File: src/rtl/uart_fifo_bridge_pkg.sv
// rtl/uart_fifo_bridge_pkg.sv - shared constants and FSM encodings for the UART FIFO bridge
package uart_fifo_bridge_pkg;

  localparam int FIFO_DEPTH_LOG2 = 3;
  localparam int FIFO_DEPTH      = 1 << FIFO_DEPTH_LOG2;

  typedef enum logic [1:0] {
    TX_IDLE      = 2'd0,
    TX_LAUNCH    = 2'd1,
    TX_WAIT_BUSY = 2'd2,
    TX_WAIT_DONE = 2'd3
  } tx_state_e;

  typedef enum logic {
    RX_IDLE = 1'b0,
    RX_ACK  = 1'b1
  } rx_state_e;

endpackage

File: src/rtl/uart_fifo_bridge_if.sv
// rtl/uart_fifo_bridge_if.sv - CPU register side and UART core side signals of the bridge
interface uart_fifo_bridge_if
  import uart_fifo_bridge_pkg::*;
#(
  parameter int DEPTH_LOG2 = FIFO_DEPTH_LOG2
);

  logic [7:0]          tx_wdata;
  logic                tx_we;
  logic                tx_full;
  logic [DEPTH_LOG2:0] tx_count;
  logic [7:0]          rx_rdata;
  logic                rx_re;
  logic                rx_empty;
  logic [DEPTH_LOG2:0] rx_count;
  logic                rx_overrun;
  logic                ovr_clr;
  logic [7:0]          u_din;
  logic                u_start;
  logic                u_busy;
  logic [7:0]          u_dout;
  logic                u_has_byte;
  logic                u_clr_hb;

  modport slave (
    input  tx_wdata, tx_we, rx_re, ovr_clr, u_busy, u_dout, u_has_byte,
    output tx_full, tx_count, rx_rdata, rx_empty, rx_count, rx_overrun,
    output u_din, u_start, u_clr_hb
  );

  modport master (
    output tx_wdata, tx_we, rx_re, ovr_clr, u_busy, u_dout, u_has_byte,
    input  tx_full, tx_count, rx_rdata, rx_empty, rx_count, rx_overrun,
    input  u_din, u_start, u_clr_hb
  );

endinterface

File: src/rtl/uart_fifo_bridge_byte_fifo.sv
// rtl/uart_fifo_bridge_byte_fifo.sv - show-ahead circular byte FIFO with occupancy counter
module byte_fifo #(
  parameter int DEPTH_LOG2 = 3
) (
  input  logic                clk,
  input  logic                rst,
  input  logic [7:0]          wdata,
  input  logic                we,
  output logic [7:0]          rdata,
  input  logic                re,
  output logic                full,
  output logic                empty,
  output logic [DEPTH_LOG2:0] count
);

  localparam int                  DEPTH     = 1 << DEPTH_LOG2;
  localparam logic [DEPTH_LOG2:0] DEPTH_CNT = (DEPTH_LOG2 + 1)'(DEPTH);

  logic [7:0]            mem [DEPTH];
  logic [DEPTH_LOG2-1:0] wr_ptr;
  logic [DEPTH_LOG2-1:0] rd_ptr;
  logic [DEPTH_LOG2:0]   cnt;
  logic                  do_push;
  logic                  do_pop;

  assign full    = (cnt == DEPTH_CNT);
  assign empty   = (cnt == '0);
  assign do_push = we && !full;
  assign do_pop  = re && !empty;
  assign count   = cnt;
  // Head reads as zero when empty so stale storage never leaks out.
  assign rdata   = empty ? 8'h00 : mem[rd_ptr];

  always_ff @(posedge clk) begin
    if (rst) begin
      wr_ptr <= '0;
      rd_ptr <= '0;
      cnt    <= '0;
    end else begin
      if (do_push) wr_ptr <= wr_ptr + DEPTH_LOG2'(1);
      if (do_pop)  rd_ptr <= rd_ptr + DEPTH_LOG2'(1);
      case ({do_push, do_pop})
        2'b10:   cnt <= cnt + (DEPTH_LOG2 + 1)'(1);
        2'b01:   cnt <= cnt - (DEPTH_LOG2 + 1)'(1);
        default: cnt <= cnt;
      endcase
    end
  end

  always_ff @(posedge clk) begin
    if (do_push) mem[wr_ptr] <= wdata;
  end

endmodule

File: src/rtl/uart_fifo_bridge.sv
// rtl/uart_fifo_bridge.sv - TX/RX byte FIFOs with launch and acknowledge FSMs toward a UART core
module uart_fifo_bridge
  import uart_fifo_bridge_pkg::*;
#(
  parameter int DEPTH_LOG2 = FIFO_DEPTH_LOG2
) (
  input logic               clk,
  input logic               rst,
  uart_fifo_bridge_if.slave bus
);

  logic [7:0]          tx_head;
  logic                tx_empty;
  logic                tx_full;
  logic                tx_pop;
  logic [DEPTH_LOG2:0] tx_count;

  logic [7:0]          rx_head;
  logic                rx_empty;
  logic                rx_full;
  logic                rx_push;
  logic                rx_drop;
  logic                rx_capture;
  logic [DEPTH_LOG2:0] rx_count;

  tx_state_e  tx_state;
  tx_state_e  tx_next;
  logic [7:0] din_q;
  logic       start_q;

  rx_state_e rx_state;
  rx_state_e rx_next;
  logic      clr_q;
  logic      ovr_q;

  byte_fifo #(.DEPTH_LOG2(DEPTH_LOG2)) u_tx_fifo (
    .clk   (clk),
    .rst   (rst),
    .wdata (bus.tx_wdata),
    .we    (bus.tx_we),
    .rdata (tx_head),
    .re    (tx_pop),
    .full  (tx_full),
    .empty (tx_empty),
    .count (tx_count)
  );

  byte_fifo #(.DEPTH_LOG2(DEPTH_LOG2)) u_rx_fifo (
    .clk   (clk),
    .rst   (rst),
    .wdata (bus.u_dout),
    .we    (rx_push),
    .rdata (rx_head),
    .re    (bus.rx_re),
    .full  (rx_full),
    .empty (rx_empty),
    .count (rx_count)
  );

  always_ff @(posedge clk) begin
    if (rst) begin
      tx_state <= TX_IDLE;
      din_q    <= 8'h00;
      start_q  <= 1'b0;
    end else begin
      tx_state <= tx_next;
      start_q  <= tx_pop;
      if (tx_pop) din_q <= tx_head;
    end
  end

  // Waiting for busy to rise before waiting for it to fall guarantees one start per frame.
  always_comb begin
    tx_next = tx_state;
    tx_pop  = 1'b0;
    case (tx_state)
      TX_IDLE: begin
        if (!tx_empty && !bus.u_busy) begin
          tx_pop  = 1'b1;
          tx_next = TX_LAUNCH;
        end
      end
      TX_LAUNCH:    tx_next = TX_WAIT_BUSY;
      TX_WAIT_BUSY: if (bus.u_busy) tx_next = TX_WAIT_DONE;
      TX_WAIT_DONE: if (!bus.u_busy) tx_next = TX_IDLE;
      default:      tx_next = TX_IDLE;
    endcase
  end

  always_ff @(posedge clk) begin
    if (rst) begin
      rx_state <= RX_IDLE;
      clr_q    <= 1'b0;
      ovr_q    <= 1'b0;
    end else begin
      rx_state <= rx_next;
      clr_q    <= rx_capture;
      if (rx_drop)          ovr_q <= 1'b1;
      else if (bus.ovr_clr) ovr_q <= 1'b0;
    end
  end

  // RX_ACK ignores has_byte for one cycle: the UART still shows the byte just taken.
  always_comb begin
    rx_next    = rx_state;
    rx_capture = 1'b0;
    case (rx_state)
      RX_IDLE: begin
        if (bus.u_has_byte) begin
          rx_capture = 1'b1;
          rx_next    = RX_ACK;
        end
      end
      RX_ACK:  rx_next = RX_IDLE;
      default: rx_next = RX_IDLE;
    endcase
  end

  assign rx_push = rx_capture && !rx_full;
  assign rx_drop = rx_capture && rx_full;

  assign bus.tx_full    = tx_full;
  assign bus.tx_count   = tx_count;
  assign bus.rx_rdata   = rx_head;
  assign bus.rx_empty   = rx_empty;
  assign bus.rx_count   = rx_count;
  assign bus.rx_overrun = ovr_q;
  assign bus.u_din      = din_q;
  assign bus.u_start    = start_q;
  assign bus.u_clr_hb   = clr_q;

endmodule

File: src/flat_wrapper.sv
// flat-port wrapper written by rule: the top's interface ports become plain ports
module uart_fifo_bridge_flat import uart_fifo_bridge_pkg::*;
#(
  parameter int DEPTH_LOG2 = FIFO_DEPTH_LOG2
)
  (clk, rst, bus_tx_wdata, bus_tx_we, bus_rx_re, bus_ovr_clr, bus_u_busy, bus_u_dout, bus_u_has_byte, bus_tx_full, bus_tx_count, bus_rx_rdata, bus_rx_empty, bus_rx_count, bus_rx_overrun, bus_u_din, bus_u_start, bus_u_clr_hb);
  uart_fifo_bridge_if #(.DEPTH_LOG2(DEPTH_LOG2)) bus_i ();
  input logic clk;
  input logic rst;
  input wire logic [$bits(bus_i.tx_wdata)-1:0] bus_tx_wdata;
  input wire logic [$bits(bus_i.tx_we)-1:0] bus_tx_we;
  input wire logic [$bits(bus_i.rx_re)-1:0] bus_rx_re;
  input wire logic [$bits(bus_i.ovr_clr)-1:0] bus_ovr_clr;
  input wire logic [$bits(bus_i.u_busy)-1:0] bus_u_busy;
  input wire logic [$bits(bus_i.u_dout)-1:0] bus_u_dout;
  input wire logic [$bits(bus_i.u_has_byte)-1:0] bus_u_has_byte;
  output wire logic [$bits(bus_i.tx_full)-1:0] bus_tx_full;
  output wire logic [$bits(bus_i.tx_count)-1:0] bus_tx_count;
  output wire logic [$bits(bus_i.rx_rdata)-1:0] bus_rx_rdata;
  output wire logic [$bits(bus_i.rx_empty)-1:0] bus_rx_empty;
  output wire logic [$bits(bus_i.rx_count)-1:0] bus_rx_count;
  output wire logic [$bits(bus_i.rx_overrun)-1:0] bus_rx_overrun;
  output wire logic [$bits(bus_i.u_din)-1:0] bus_u_din;
  output wire logic [$bits(bus_i.u_start)-1:0] bus_u_start;
  output wire logic [$bits(bus_i.u_clr_hb)-1:0] bus_u_clr_hb;
  assign bus_i.tx_wdata = bus_tx_wdata;
  assign bus_i.tx_we = bus_tx_we;
  assign bus_i.rx_re = bus_rx_re;
  assign bus_i.ovr_clr = bus_ovr_clr;
  assign bus_i.u_busy = bus_u_busy;
  assign bus_i.u_dout = bus_u_dout;
  assign bus_i.u_has_byte = bus_u_has_byte;
  assign bus_tx_full = bus_i.tx_full;
  assign bus_tx_count = bus_i.tx_count;
  assign bus_rx_rdata = bus_i.rx_rdata;
  assign bus_rx_empty = bus_i.rx_empty;
  assign bus_rx_count = bus_i.rx_count;
  assign bus_rx_overrun = bus_i.rx_overrun;
  assign bus_u_din = bus_i.u_din;
  assign bus_u_start = bus_i.u_start;
  assign bus_u_clr_hb = bus_i.u_clr_hb;
  uart_fifo_bridge #(.DEPTH_LOG2(DEPTH_LOG2)) u_core (.clk(clk), .rst(rst), .bus(bus_i));
endmodule
File: config.mk
export PLATFORM = asap7
export DESIGN_NAME = uart_fifo_bridge_flat
export DESIGN_NICKNAME = d
export VERILOG_FILES = /design/src/rtl/uart_fifo_bridge_pkg.sv /design/src/rtl/uart_fifo_bridge_if.sv /design/src/rtl/uart_fifo_bridge_byte_fifo.sv /design/src/rtl/uart_fifo_bridge.sv /design/src/flat_wrapper.sv
export SDC_FILE = /design/constraint.sdc
export NUM_CORES = 1
export LEC_CHECK = 0
export BUFFER_PORTS_ARGS = -buffer_cell BUFx2_ASAP7_75t_R
export CORE_MARGIN = 1
export CORE_UTILIZATION = 45
export CORNER = TC
export DETAILED_ROUTE_END_ITERATION = 6
export GPL_ROUTABILITY_DRIVEN = 1
export MAX_ROUTING_LAYER = M5
export SYNTH_ARGS = -nofsm -noshare
export SYNTH_HDL_FRONTEND = slang
export SYNTH_SLANG_ARGS = --single-unit
File: constraint.sdc
# times in ps, capacitances in fF
create_clock -name clk -period 450 [get_ports clk]
set_clock_uncertainty 15 [all_clocks]
set_input_delay 67.5 -clock clk [delete_from_list [all_inputs] [get_ports clk]]
set_output_delay 67.5 -clock clk [all_outputs]
set_load 0.5 [all_outputs]
=== Yosys cells after proc, flatten, opt, wreduce, memory -nomap -nowiden ===
Memories as Yosys holds them, arrays and structs flattened. A register that Yosys moved wholly into a read port is not among the register bits.
Index checks and enable logic that the tools add are counted.

* Bits in registers: 26
* Output and inout port bits: 29
* Latch bits: 0
* Memories: 2
* Logic and storage cells: 73
* Bits in read-only memories: 0
* Input bits: 23
* Bits in writable memories: 128

{| class="wikitable"
|+ Memory list
! name !! words !! bits a word !! rd ports !! clocked after Yosys merged registers in !! wr ports !! RTL line !! RTL
|-
| u_core.u_rx_fifo.mem || 8 || 8 || 1 || 1 || 1 || uart_fifo_bridge_byte_fifo.sv:19 || <nowiki>logic [7:0] mem [DEPTH];</nowiki>
|-
| u_core.u_tx_fifo.mem || 8 || 8 || 1 || 1 || 1 || uart_fifo_bridge_byte_fifo.sv:19 ||
|}

* $add $sub $neg: 8
* Bitwise logic cells: 1
* Equal/unequal tests: 12
* Multipliers: 0
* Div/mod/pow operators: 0
* Multiplexer cells: 20
* Magnitude comparators: 0
* Shift operators: 0
* Reductions and logical operators: 19

{| class="wikitable"
|+ Operators by type and width
! cell !! number
|-
| one-hot mux 4 bit (2 select lines) || 2
|-
| adder 3 x 1 -> 3 bit (second input constant) || 4
|-
| two-way mux 1 bit || 10
|-
| adder 4 x 1 -> 4 bit (second input constant) || 2
|-
| equality test 2 bit (second input constant) || 4
|-
| equality test 4 bit (second input constant) || 2
|-
| logical NOT 4 bit || 2
|-
| two-way mux 8 bit || 1
|-
| one-hot mux 2 bit (4 select lines) || 1
|-
| subtractor 4 x 1 -> 4 bit (second input constant) || 2
|-
| logical AND 1 bit || 7
|-
| equality test 2 x 1 -> 1 bit (second input constant) || 3
|-
| two-way mux 2 bit || 3
|-
| two-way mux 3 bit || 2
|-
| nonzero test 2 bit || 3
|-
| logical NOT 1 bit || 5
|-
| inequality test 2 bit (second input constant) || 2
|-
| AND reduction 3 bit || 1
|-
| logical NOT 2 bit || 1
|-
| inequality test 2 x 1 -> 1 bit (second input constant) || 1
|-
| one-hot mux 1 bit (2 select lines) || 1
|-
| NOT 1 bit || 1
|}

=== Longest topological paths before layout ===
Gate-level depths: netlist of the first run.

* Depth after elaboration: 8
* Gate-level depth with buffers: 10
* Gate-level depth less buffers: 9

=== Cells and area by module ===
A second synthesis of the first run with hierarchy kept.

* Cell total of the unflattened synthesis: 954
* Area, all modules: 116.013 µm²

{| class="wikitable"
|+ Modules (own cells, without submodules)
! module !! sequential area each (µm²) !! area each (µm²) !! cells an instance !! times used
|-
| byte_fifo || 22.453 || 54.063 || 448 || 2
|-
| uart_fifo_bridge || 3.791 || 7.888 || 58 || 1
|}

=== Worst setup path before layout of the first run ===
Ideal clock, no wire load.

* Path kind: reg2reg
* Start point: register u_core.u_tx_fifo.cnt[2], in the netlist u_core.u_tx_fifo.count[2]
* End point: register u_core.u_tx_fifo.cnt[2], in the netlist u_core.u_tx_fifo.count[2]
* Stages on the path, launching flop included: 11
* Period minus slack after synthesis: 361.3 ps
* Arrival time: 325.3 ps
* Path buffers: 2
* Slack: 88.7 ps
* Data required time: 413.9 ps
* Setup time: 21.1 ps
* Cell sequence: DFFHQNx1 > AND4x1 > OR3x1 > BUFx2 > BUFx2 > NOR2x1 > FAx1 > INVx1 > OA211x2 > OR3x1 > AOI21x1

* Cells in the longest elaborated chain, start to end: 8
* Elaborated cells on any way between the ends: 15
* Classes of those cells: add/sub (2); eq/ne (3); mux (3); reduce/logical (7)

{| class="wikitable"
|+ Ends and longest elaborated chain
! element !! RTL line !! RTL
|-
| from (decl) || uart_fifo_bridge_byte_fifo.sv:22 || <nowiki>logic [DEPTH_LOG2:0] cnt;</nowiki>
|-
| from (signal assigned) || uart_fifo_bridge_byte_fifo.sv:43 || <nowiki>2'b10: cnt <= cnt + (DEPTH_LOG2 + 1)'(1);</nowiki>
|-
| from (signal assigned) || uart_fifo_bridge_byte_fifo.sv:44 || <nowiki>2'b01: cnt <= cnt - (DEPTH_LOG2 + 1)'(1);</nowiki>
|-
| from (signal assigned) || uart_fifo_bridge_byte_fifo.sv:45 || <nowiki>default: cnt <= cnt;</nowiki>
|-
| logical NOT 4 bit || uart_fifo_bridge_byte_fifo.sv:27 || <nowiki>assign empty = (cnt == '0);</nowiki>
|-
| logical NOT 1 bit || uart_fifo_bridge_byte_fifo.sv:29, uart_fifo_bridge.sv:78 ||
|-
| logical AND 1 bit || uart_fifo_bridge.sv:78 || <nowiki>if (!tx_empty && !bus.u_busy) begin</nowiki>
|-
| two-way mux 1 bit || uart_fifo_bridge.sv:78 ||
|-
| two-way mux 1 bit || uart_fifo_bridge.sv:76 || <nowiki>case (tx_state)</nowiki>
|-
| logical AND 1 bit || uart_fifo_bridge_byte_fifo.sv:29 || <nowiki>assign do_pop = re && !empty;</nowiki>
|-
| equality test 2 x 1 -> 1 bit or equality test 2 bit (tied branches) || uart_fifo_bridge_byte_fifo.sv:42 || <nowiki>case ({do_push, do_pop})</nowiki>
|-
| one-hot mux 4 bit (2 select lines) or nonzero test 2 bit (tied branches) || - ||
|}

Several ways; a longest one is shown, not always the timed one.
A chain may end at the register's enable or synchronous reset.

==> results of run 1 <==
Yosys cell counts:
cell type	n	area share, %
DFFHQNx1	164	43
AO21x1	130	10
INVx1	101	4.0
NOR2x1	93	7.4
NAND2x1	84	6.7
OA211x2	70	7.4
AND3x1	69	5.5
BUFx2	30	2.0
OR3x1	25	2.0
AND2x2	15	1.2
OA21x2	15	1.4
BUFx6f	14	1.9
BUFx3	11	0.87
OR4x1	10	0.93
XNOR2x2	6	0.87
AND4x1	5	0.46
OR2x2	4	0.32
NAND3x2	3	0.80
XNOR2x1	3	0.48
AOI21x1	2	0.21
XOR2x2	2	0.29
AND2x4	1	0.13
AND5x1	1	0.11
AO221x1	1	0.13
FAx1	1	0.19
INVx2	1	0.053
INVx6	1	0.11
NOR3x1	1	0.15
OA31x2	1	0.20
OA33x2	1	0.13
OAI21x1	1	0.11
OR5x1	1	0.11
XOR2x1	1	0.16
critical path: cells and delay by family, from the launching register on:
| kind | cells | cell delay, ps |
|---|---|---|
| AO/OA/AOI/OAI | 1 | 52 |
| buffers and inverters | 2 | 63 |
| flip-flops | 1 | 99 |
| AND/OR/NAND/NOR | 2 | 49 |
how the worst max path moves through the flow:
| stage | endpoint | slack [ps] |
|---|---|---|
| 6_report | bus_rx_rdata[5] | 17 |
| 3_5_place_dp | bus_rx_rdata[5] | 83 |
| 4_1_cts | bus_rx_rdata[5] | 16 |
| 2_1_floorplan | u_core.u_tx_fifo.count[2]$_SDFFE_PP0P_ | 89 |
| 3_3_place_gp | bus_rx_rdata[7] | 88 |
| 5_1_grt | bus_rx_rdata[5] | 2 |
area by class of cell:
| cell class | count | area [um2] | share of cell area (%) |
|---|---|---|---|
| Clock buffer | 23 | 4.797 | 4.008 |
| Clock inverter | 9 | 1.166 | 0.9747 |
| Inverter | 103 | 4.607 | 3.850 |
| Multi-Input combinational cell | 546 | 52.43 | 43.81 |
| Sequential cell | 164 | 47.85 | 39.99 |
| Tap cell | 114 | 3.324 | 2.778 |
| Timing Repair Buffer | 73 | 5.497 | 4.593 |
state kept, by name, summed over array words and instances (netlist names), named ones only:
register,count
u_core.u_tx_fifo.rd_ptr,3
u_core.bus.rx_overrun,1
u_core.u_tx_fifo.count,4
u_core.u_rx_fifo.count,4
u_core.u_rx_fifo.rd_ptr,3
u_core.u_tx_fifo.mem,64
u_core.bus.u_din,8
u_core.bus.u_start,1
u_core.bus.u_clr_hb,1
u_core.u_tx_fifo.wr_ptr,3
u_core.tx_state,2
u_core.u_rx_fifo.mem,64
u_core.u_rx_fifo.wr_ptr,3
per-layer routing:
metal,routed length [um],share of wire [%]
M7,0,0
M3,1018,49
M2,897,43
M6,0,0
M5,43,2.1
M4,119,5.7
through the flow:
step	worst slack, ps	cells
5_1_grt	2.020	1032
4_1_cts	16.43	1022
3_5_place_dp	83.05	982
3_3_place_gp	87.81	982
6_report	17.30	1032
2_1_floorplan	88.67	868
logic make-up after synthesis:
logic type / synth area share [%]
fa+ha+maj: 0.1855
buf+inv: 8.891
flops: 43.46
xor+xnor: 1.802
compound gates: 19.93
simple gates: 25.73
what timing repair did:
item                                    4_1_cts  5_1_grt
setup buffers                                 0        0
hold buffers                                  8       10
gates resized for setup                       1        0
endpoints found under the setup margin        8        0
endpoints found under the hold margin        18       25
report_power, final:
group	switching (mW)	leakage, nW	total [mW]	internal, mW
clock	0.179	8.38	0.413	0.234
combinational	0.246	61.9	0.542	0.295
sequential	0.0931	36.6	0.723	0.630
total	0.518	107	1.68	1.16
==> results.toml, run 1 <==
[outcome]
status = "completed"

[cts]
cts_root_buf = "BUFx4"
cts_htree_levels = 4
clkLatencyLatePin_ps = 85
clk_pin_slew_ps = 17
cts_tree = "done"
clockBufferDepth = 2
numClockSinks = 164
numCtsBuffers = 17

[sta]
worst_pin_slew_ps = 211.0
fmax_ghz = 2.311
layout_min_cycle_time_ps = 432.7
fin_setup_tns_ps = 0
fin_crit_sh_pct = 96.16
fin_hold_ws_ps = 5.841
setup_violations = 0
rsz0062_at_grt = "no"
slew-limit-headroom_pct = 34.05
hold_violations = 0
drv_slew = 0

[critical_path]
end_kind = "primary output"
worst_path_largest_cell_delay_ps = 99
worstPathRequired_ps = 368
regToRegStartpoint = "u_core.u_tx_fifo.count[2]$_SDFFE_PP0P_"
r2r_slack_ps = 84
path_max_fanout = 17
reg2reg_to = "u_core.u_tx_fifo.mem[5][6]$_DFFE_PP_"
ff2ff_path_depth = 5
path_class = "register to primary output"
critPathSlowestCell = "DFFHQNx1"
cp.arrival_ps = 350
start_kind = "register"
crit_chain = "INVx2, OA211x2, OR3x1, AND3x1, BUFx2"

[cells_and_area]
fillers = 1218
mostFrequentLayoutCell = "DFFHQNx1"
layout_common_cells = "DFFHQNx1, AO21x1, INVx1"
drive_gt1_share_pct = 24.84
final_cell_area_um2 = 119.7
antenna_cells = 0
final_util_pct = 49.83
nets = 929
area_delta_synth_final_pct = 8.759

[hold_path]
min_delay_path_depth = 3
hold_start = "rst"
holdPathEnd = "u_core.u_tx_fifo.count[3]$_SDFFE_PP0P_"
min_path_type = "input port to register"

[power]
power_mw = 1.677
ir_drop_mv = 3.711
power_density_nw_per_um2 = 14020
leakage_nw = 106.9

[logic_synthesis]
synthCells = 868
syn_area_um2 = 110.0
synth_area_per_cell_um2 = 0.1268
yosys_warnings = 1
yosysSeqAreaShare_pct = 43.46
synth-seq-cells = 164
ys_types = 33
syn_nets = 892

[route]
num_vias = 7362
drcViolationCount = 0
drtIter0Drc = 140
antenna_left = 0
wl_per_cell_um = 2.015
routed_wl_mm = 2.079
dr.pass1.iters = 3
viasPerCell = 7.134

[die]
core_region_area_um2 = 240.2
start_util_pct = 45.81
num_rows = 57
die_area_um2 = 311.1
fp.dieH_um = 17.64
fp.dieW_um = 17.64
io_pins = 52

[grt]
grt_pass1_wl_mm = 3.308
globalRoute.busiestLayer = "M2"
grt_use_m4_pct = 1.815
grt_use_m2_pct = 19.91
grtUsagem3_pct = 16.68
grt_start_max_net_pins = 65
gr-total-overflow = 0
track_usage_pct = 10.78
first_global_vias = 6816

[flow_run]
max_cap_violations = 0

[placement]
gp_congestion = 0.6294
dp_hpwl_mm = 1.450
io_buffers = 51
place_area_um2 = 112.4
No activity file was read; power rests on OpenSTA's default activity.
==> run 2: changes to the inputs <==
--- a/config.mk
+++ b/config.mk
@@ -7,11 +7,12 @@
 export LEC_CHECK = 0
 export BUFFER_PORTS_ARGS = -buffer_cell BUFx2_ASAP7_75t_R
 export CORE_MARGIN = 1
-export CORE_UTILIZATION = 45
+export CORE_UTILIZATION = 50
 export CORNER = TC
 export DETAILED_ROUTE_END_ITERATION = 6
 export GPL_ROUTABILITY_DRIVEN = 1
 export MAX_ROUTING_LAYER = M5
+export PLACE_DENSITY = 0.7
 export SYNTH_ARGS = -nofsm -noshare
 export SYNTH_HDL_FRONTEND = slang
 export SYNTH_SLANG_ARGS = --single-unit
==> run 2 against run 1 <==
  * Count of clock-buffer cells in the layout decreased by 5
  * Register-to-register slack gained 6 ps
  * Sequential power is essentially flat
  * Critical path type unchanged
  * Critical endpoint unchanged
==> results.toml, run 2 (synthesized netlist as in run 1, its figures left out) <==
[cts]
numClockSinks = 164
postCtsHoldBufs = 8
clkLatencyLatePin_ps = 85
numCtsBuffers = 17
cts_resized = 0
cts_setup_buffers = 0
cts_tree = "done"
clk_pin_slew_ps = 19
clockBufferDepth = 2
cts_htree_levels = 4
cts_root_buf = "BUFx4"

[critical_path]
end_kind = "primary output"
cp.arrival_ps = 341
regToRegStartpoint = "u_core.u_tx_fifo.count[2]$_SDFFE_PP0P_"
path_max_fanout = 64
worstPathRequired_ps = 368
ff2ff_path_depth = 5
reg2reg_to = "u_core.u_tx_fifo.mem[5][4]$_DFFE_PP_"
start_kind = "register"
path_class = "register to primary output"
r2r_slack_ps = 90

[die]
io_pins = 52
die_area_um2 = 283.4
num_rows = 54
fp.dieH_um = 16.83
core_region_area_um2 = 215.7
fp.dieW_um = 16.83
start_util_pct = 51.01

[sta]
fin_setup_tns_ps = 0
worst_pin_slew_ps = 212.3
layout_setup_ws_ps = 26.99
fin_hold_ws_ps = 4.190
fmax_ghz = 2.364
slew-limit-headroom_pct = 33.64
hold_violations = 0
layout_min_cycle_time_ps = 423.0
drv_slew = 0
fin_crit_sh_pct = 94.00
rsz0062_at_grt = "no"
setup_violations = 0

[hold_path]
holdPathEnd = "u_core.u_tx_fifo.mem[1][6]$_DFFE_PP_"
min_delay_path_depth = 2
hold_start = "bus_tx_wdata[6]"
min_path_type = "input port to register"

[cells_and_area]
final_util_pct = 55.71
final_cell_area_um2 = 120.2
final_cells = 1022
drive_gt1_share_pct = 24.40
mostFrequentLayoutCell = "DFFHQNx1"
layout_common_cells = "DFFHQNx1, AO21x1, INVx1"
antenna_cells = 0
area_delta_synth_final_pct = 9.223
nets = 925
fillers = 1161

[power]
switchingPower_mw = 0.5411
ir_drop_mv = 4.244
p_seq_share_pct = 43.2
leakage_nw = 106.3
switching_share_pct = 32.45
power_density_nw_per_um2 = 13870
power_mw = 1.667
p_comb_share_pct = 32.5
p_clk_share_pct = 24.3
intPower_mw = 1.126

[grt]
grt_start_max_net_pins = 65
grt_pass1_wl_mm = 3.318
track_usage_pct = 11.88
gr-total-overflow = 0
first_global_vias = 6686

[route]
wl_m3_mm = 1.057
antenna_left = 0
viasPerCell = 7.102
wl_per_cell_um = 2.047
wl_m2_um = 852
dr_wl_m4_um = 138
drtIter0Drc = 156
routed_wl_mm = 2.092
dr.pass1.iters = 3
num_vias = 7258
drcViolationCount = 0

[placement]
dp_hpwl_mm = 1.391
place_area_um2 = 112.2
io_buffers = 51
dpl.cell_count = 976
gp_congestion = 0.6083
place_ws_ps = 98.55

[outcome]
status = "completed"

[flow_run]
max_cap_violations = 0
run 2: cell types whose count changed in the layout (fill, tap and decap cells not counted), moves of 2 or more:
| cell | delta |
|---|---|
| CKINVDCx5p33 | +5 |
| INVx6 | -2 |
| INVx3 | -2 |
| BUFx2 | -4 |
| INVx8 | +3 |
| BUFx4f | -3 |
run 2: final cells by class:
type                    count  area (um2)  share of cell area [%]
clock buffers              18       3.805                   3.166
clock inverters            14       3.149                   2.620
inverters                 103       4.593                   3.821
multi-input cells         546       52.43                   43.62
flip-flops and latches    164       47.85                   39.82
well taps                 108       3.149                   2.620
repair buffers             69       5.205                   4.331
run 2: worst max-delay path by stage:
stage	startpoint	endpoint	slack (ps)	cells after the start
after floorplan	u_core.u_tx_fifo.count[2]$_SDFFE_PP0P_	u_core.u_tx_fifo.count[2]$_SDFFE_PP0P_	89	10
after global placement	u_core.u_tx_fifo.count[2]$_SDFFE_PP0P_	u_core.u_tx_fifo.mem[5][1]$_DFFE_PP_	104	4
after detailed placement	u_core.u_tx_fifo.count[2]$_SDFFE_PP0P_	u_core.u_tx_fifo.mem[5][7]$_DFFE_PP_	99	5
after CTS	register	bus_rx_rdata[3]	28	6
after global routing	register	bus_rx_rdata[3]	13	6
final	register	bus_rx_rdata[5]	27	6
run 2: routing by layer:
layer	GRT usage (%)	part of all wire [%]
M4	1.981	6.6
M7	-	0
M3	18.87	51
M5	2.209	2.1
M2	21.25	41
M6	-	0
run 2: power by group through the flow:
| stage | Sequential, mW | Clock (mW) | Combinational, mW |
|---|---|---|---|
| 6_report | 0.720 | 0.405 | 0.542 |
| 5_1_grt | 0.727 | 0.422 | 0.572 |
| 4_1_cts | 0.721 | 0.408 | 0.544 |
| 3_5_place_dp | 0.737 | 0 | 0.540 |
| 3_3_place_gp | 0.737 | 0 | 0.539 |
| 2_1_floorplan | 0.720 | 0 | 0.483 |
run 2: worst max-delay path: stages (launching register included):
cell and delay, ps:
DFFHQNx2 58, BUFx6f 40, NAND2x1 17, OA211x2 43, OR3x1 30, AND3x1 19, BUFx2 19
==> run 3: changes to the inputs <==
--- a/config.mk
+++ b/config.mk
@@ -11,6 +11,7 @@
 export CORNER = TC
 export DETAILED_ROUTE_END_ITERATION = 6
 export GPL_ROUTABILITY_DRIVEN = 1
+export HOLD_SLACK_MARGIN = 15.0
 export MAX_ROUTING_LAYER = M5
 export PLACE_DENSITY = 0.7
 export SYNTH_ARGS = -nofsm -noshare
==> run 3 against run 2 <==
  * Critical path depth fell by 1
  * Count of clock-buffer cells in the layout did not move
  * Worst setup slack got worse by 6.2 ps
  * Via count rose by 1.8%
  * Power rose by 0.23%
  * Sequential power barely moved
  * Combinational power rose by 0.7%
  * Register-to-register slack barely moved
==> results.toml, run 3 (synthesized netlist as in run 1, its figures left out) <==
[outcome]
status = "completed"

[placement]
gp_congestion = 0.6083
place_area_um2 = 112.2
io_buffers = 51
dp_hpwl_mm = 1.391

[grt]
grt_pass1_wl_mm = 3.345
first_global_vias = 6789
globalRoute.busiestLayer = "M2"
grt_start_max_net_pins = 65
grt_use_m4_pct = 1.967
track_usage_pct = 11.98
grtUsagem3_pct = 19.15
grt_use_m2_pct = 21.29
gr-total-overflow = 0

[cts]
cts_htree_levels = 4
cts_tree = "done"
clockBufferDepth = 2
cts_resized = 0
clk_pin_slew_ps = 19
numClockSinks = 164
clkLatencyLatePin_ps = 85
numCtsBuffers = 17
cts_root_buf = "BUFx4"

[sta]
worst_pin_slew_ps = 211.6
slew-limit-headroom_pct = 33.86
fin_crit_sh_pct = 95.38
layout_min_cycle_time_ps = 429.2
rsz0062_at_grt = "no"
fin_setup_tns_ps = 0
setup_violations = 0
fmax_ghz = 2.330
drv_slew = 0
hold_violations = 0

[cells_and_area]
layout_common_cells = "DFFHQNx1, AO21x1, INVx1"
mostFrequentLayoutCell = "DFFHQNx1"
area_delta_synth_final_pct = 10.22
nets = 940
final_cell_area_um2 = 121.3
drive_gt1_share_pct = 25.62
antenna_cells = 0

[critical_path]
worstPathRequired_ps = 368
path_max_fanout = 64
ff2ff_path_depth = 5
end_kind = "primary output"
start_kind = "register"
cp.arrival_ps = 347
path_class = "register to primary output"

[die]
die_area_um2 = 283.4
num_rows = 54
fp.dieH_um = 16.83
start_util_pct = 51.01
fp.dieW_um = 16.83
io_pins = 52
core_region_area_um2 = 215.7

[power]
ir_drop_mv = 4.260
leakage_nw = 107.4
power_density_nw_per_um2 = 13780

[route]
wl_m3_mm = 1.077
dr.pass1.iters = 4
dr_wl_m4_um = 136
routed_wl_mm = 2.130
num_vias = 7390
viasPerCell = 7.126
wl_per_cell_um = 2.054
drcViolationCount = 0
wl_m2_um = 870
drtIter0Drc = 136
antenna_left = 0

[hold_path]
min_delay_path_depth = 3
min_path_type = "input port to register"

[flow_run]
max_cap_violations = 0
-- run 3: cell types whose count changed in the layout (fill, tap and decap cells not counted), sizes merged --
cell	before	now
BUF	87	102
-- run 3: final timing paths --
check,slack (ps),to,startpoint
worst max-delay path,21,bus_rx_rdata[5],register
worst min-delay path,18,u_core.u_rx_fifo.mem[0][3]$_DFFE_PP_,bus_u_dout[3]
worst min register to register,47,register,u_core.u_rx_fifo.rd_ptr[0]$_SDFFE_PP0P_
worst max register to register,90,u_core.u_tx_fifo.mem[5][4]$_DFFE_PP_,u_core.u_tx_fifo.count[2]$_SDFFE_PP0P_
-- run 3: repair_timing --
| item | 4_1_cts | 5_1_grt |
|---|---|---|
| endpoints found under the hold margin | 107 | 11 |
| hold buffers | 25 | 4 |
| setup buffers | 0 | 0 |
| setup endpoints to repair | 0 | 0 |
-- run 3: critical path, stage by stage (launching register included) --
cell,delay (ps)
DFFHQNx2,61
BUFx6f,34
OA211x2,62
OR3x1,29
AND3x1,19
BUFx2,19
-- run 3: layout make-up --
| class | count | area, um2 |
|---|---|---|
| multi-input cells | 546 | 52.43 |
| clock inverters | 14 | 3.149 |
| inverters | 103 | 4.593 |
| well taps | 108 | 3.149 |
| clock buffers | 18 | 3.805 |
| flip-flops and latches | 164 | 47.85 |
| repair buffers | 84 | 6.299 |
| fillers | 1152 | 94.45 |
-- run 3: per-layer routing --
layer | up-vias | part of all wire (%)
M1 | 2973 | -
M2 | 4056 | 41
M3 | 311 | 51
M4 | 50 | 6.4
M5 | 0 | 2.1
M6 | 0 | 0
M7 | - | 0
-- run 3: stage by stage --
step / util (%) / cells / total power [mW] / hold slack (ps) / setup slack, ps
detailed placement: 52.01 / 976 / 1.277 / 49.18 / 98.55
global placement: 52.01 / 976 / 1.276 / 48.89 / 104.0
global route: 56.22 / 1037 / 1.724 / 15.73 / 12.95
finish: 56.22 / 1037 / 1.671 / 17.95 / 20.81
CTS: 56.08 / 1033 / 1.675 / 15.11 / 28.47
floorplan: - / 868 / 1.203 / 48.34 / 88.67
-- run 3: power by group --
group          leakage [nW]  total [mW]  switching (mW)  internal (mW)
Clock                  8.11       0.406           0.204          0.202
Combinational          62.7       0.546           0.249          0.297
Sequential             36.6       0.720          0.0909          0.629
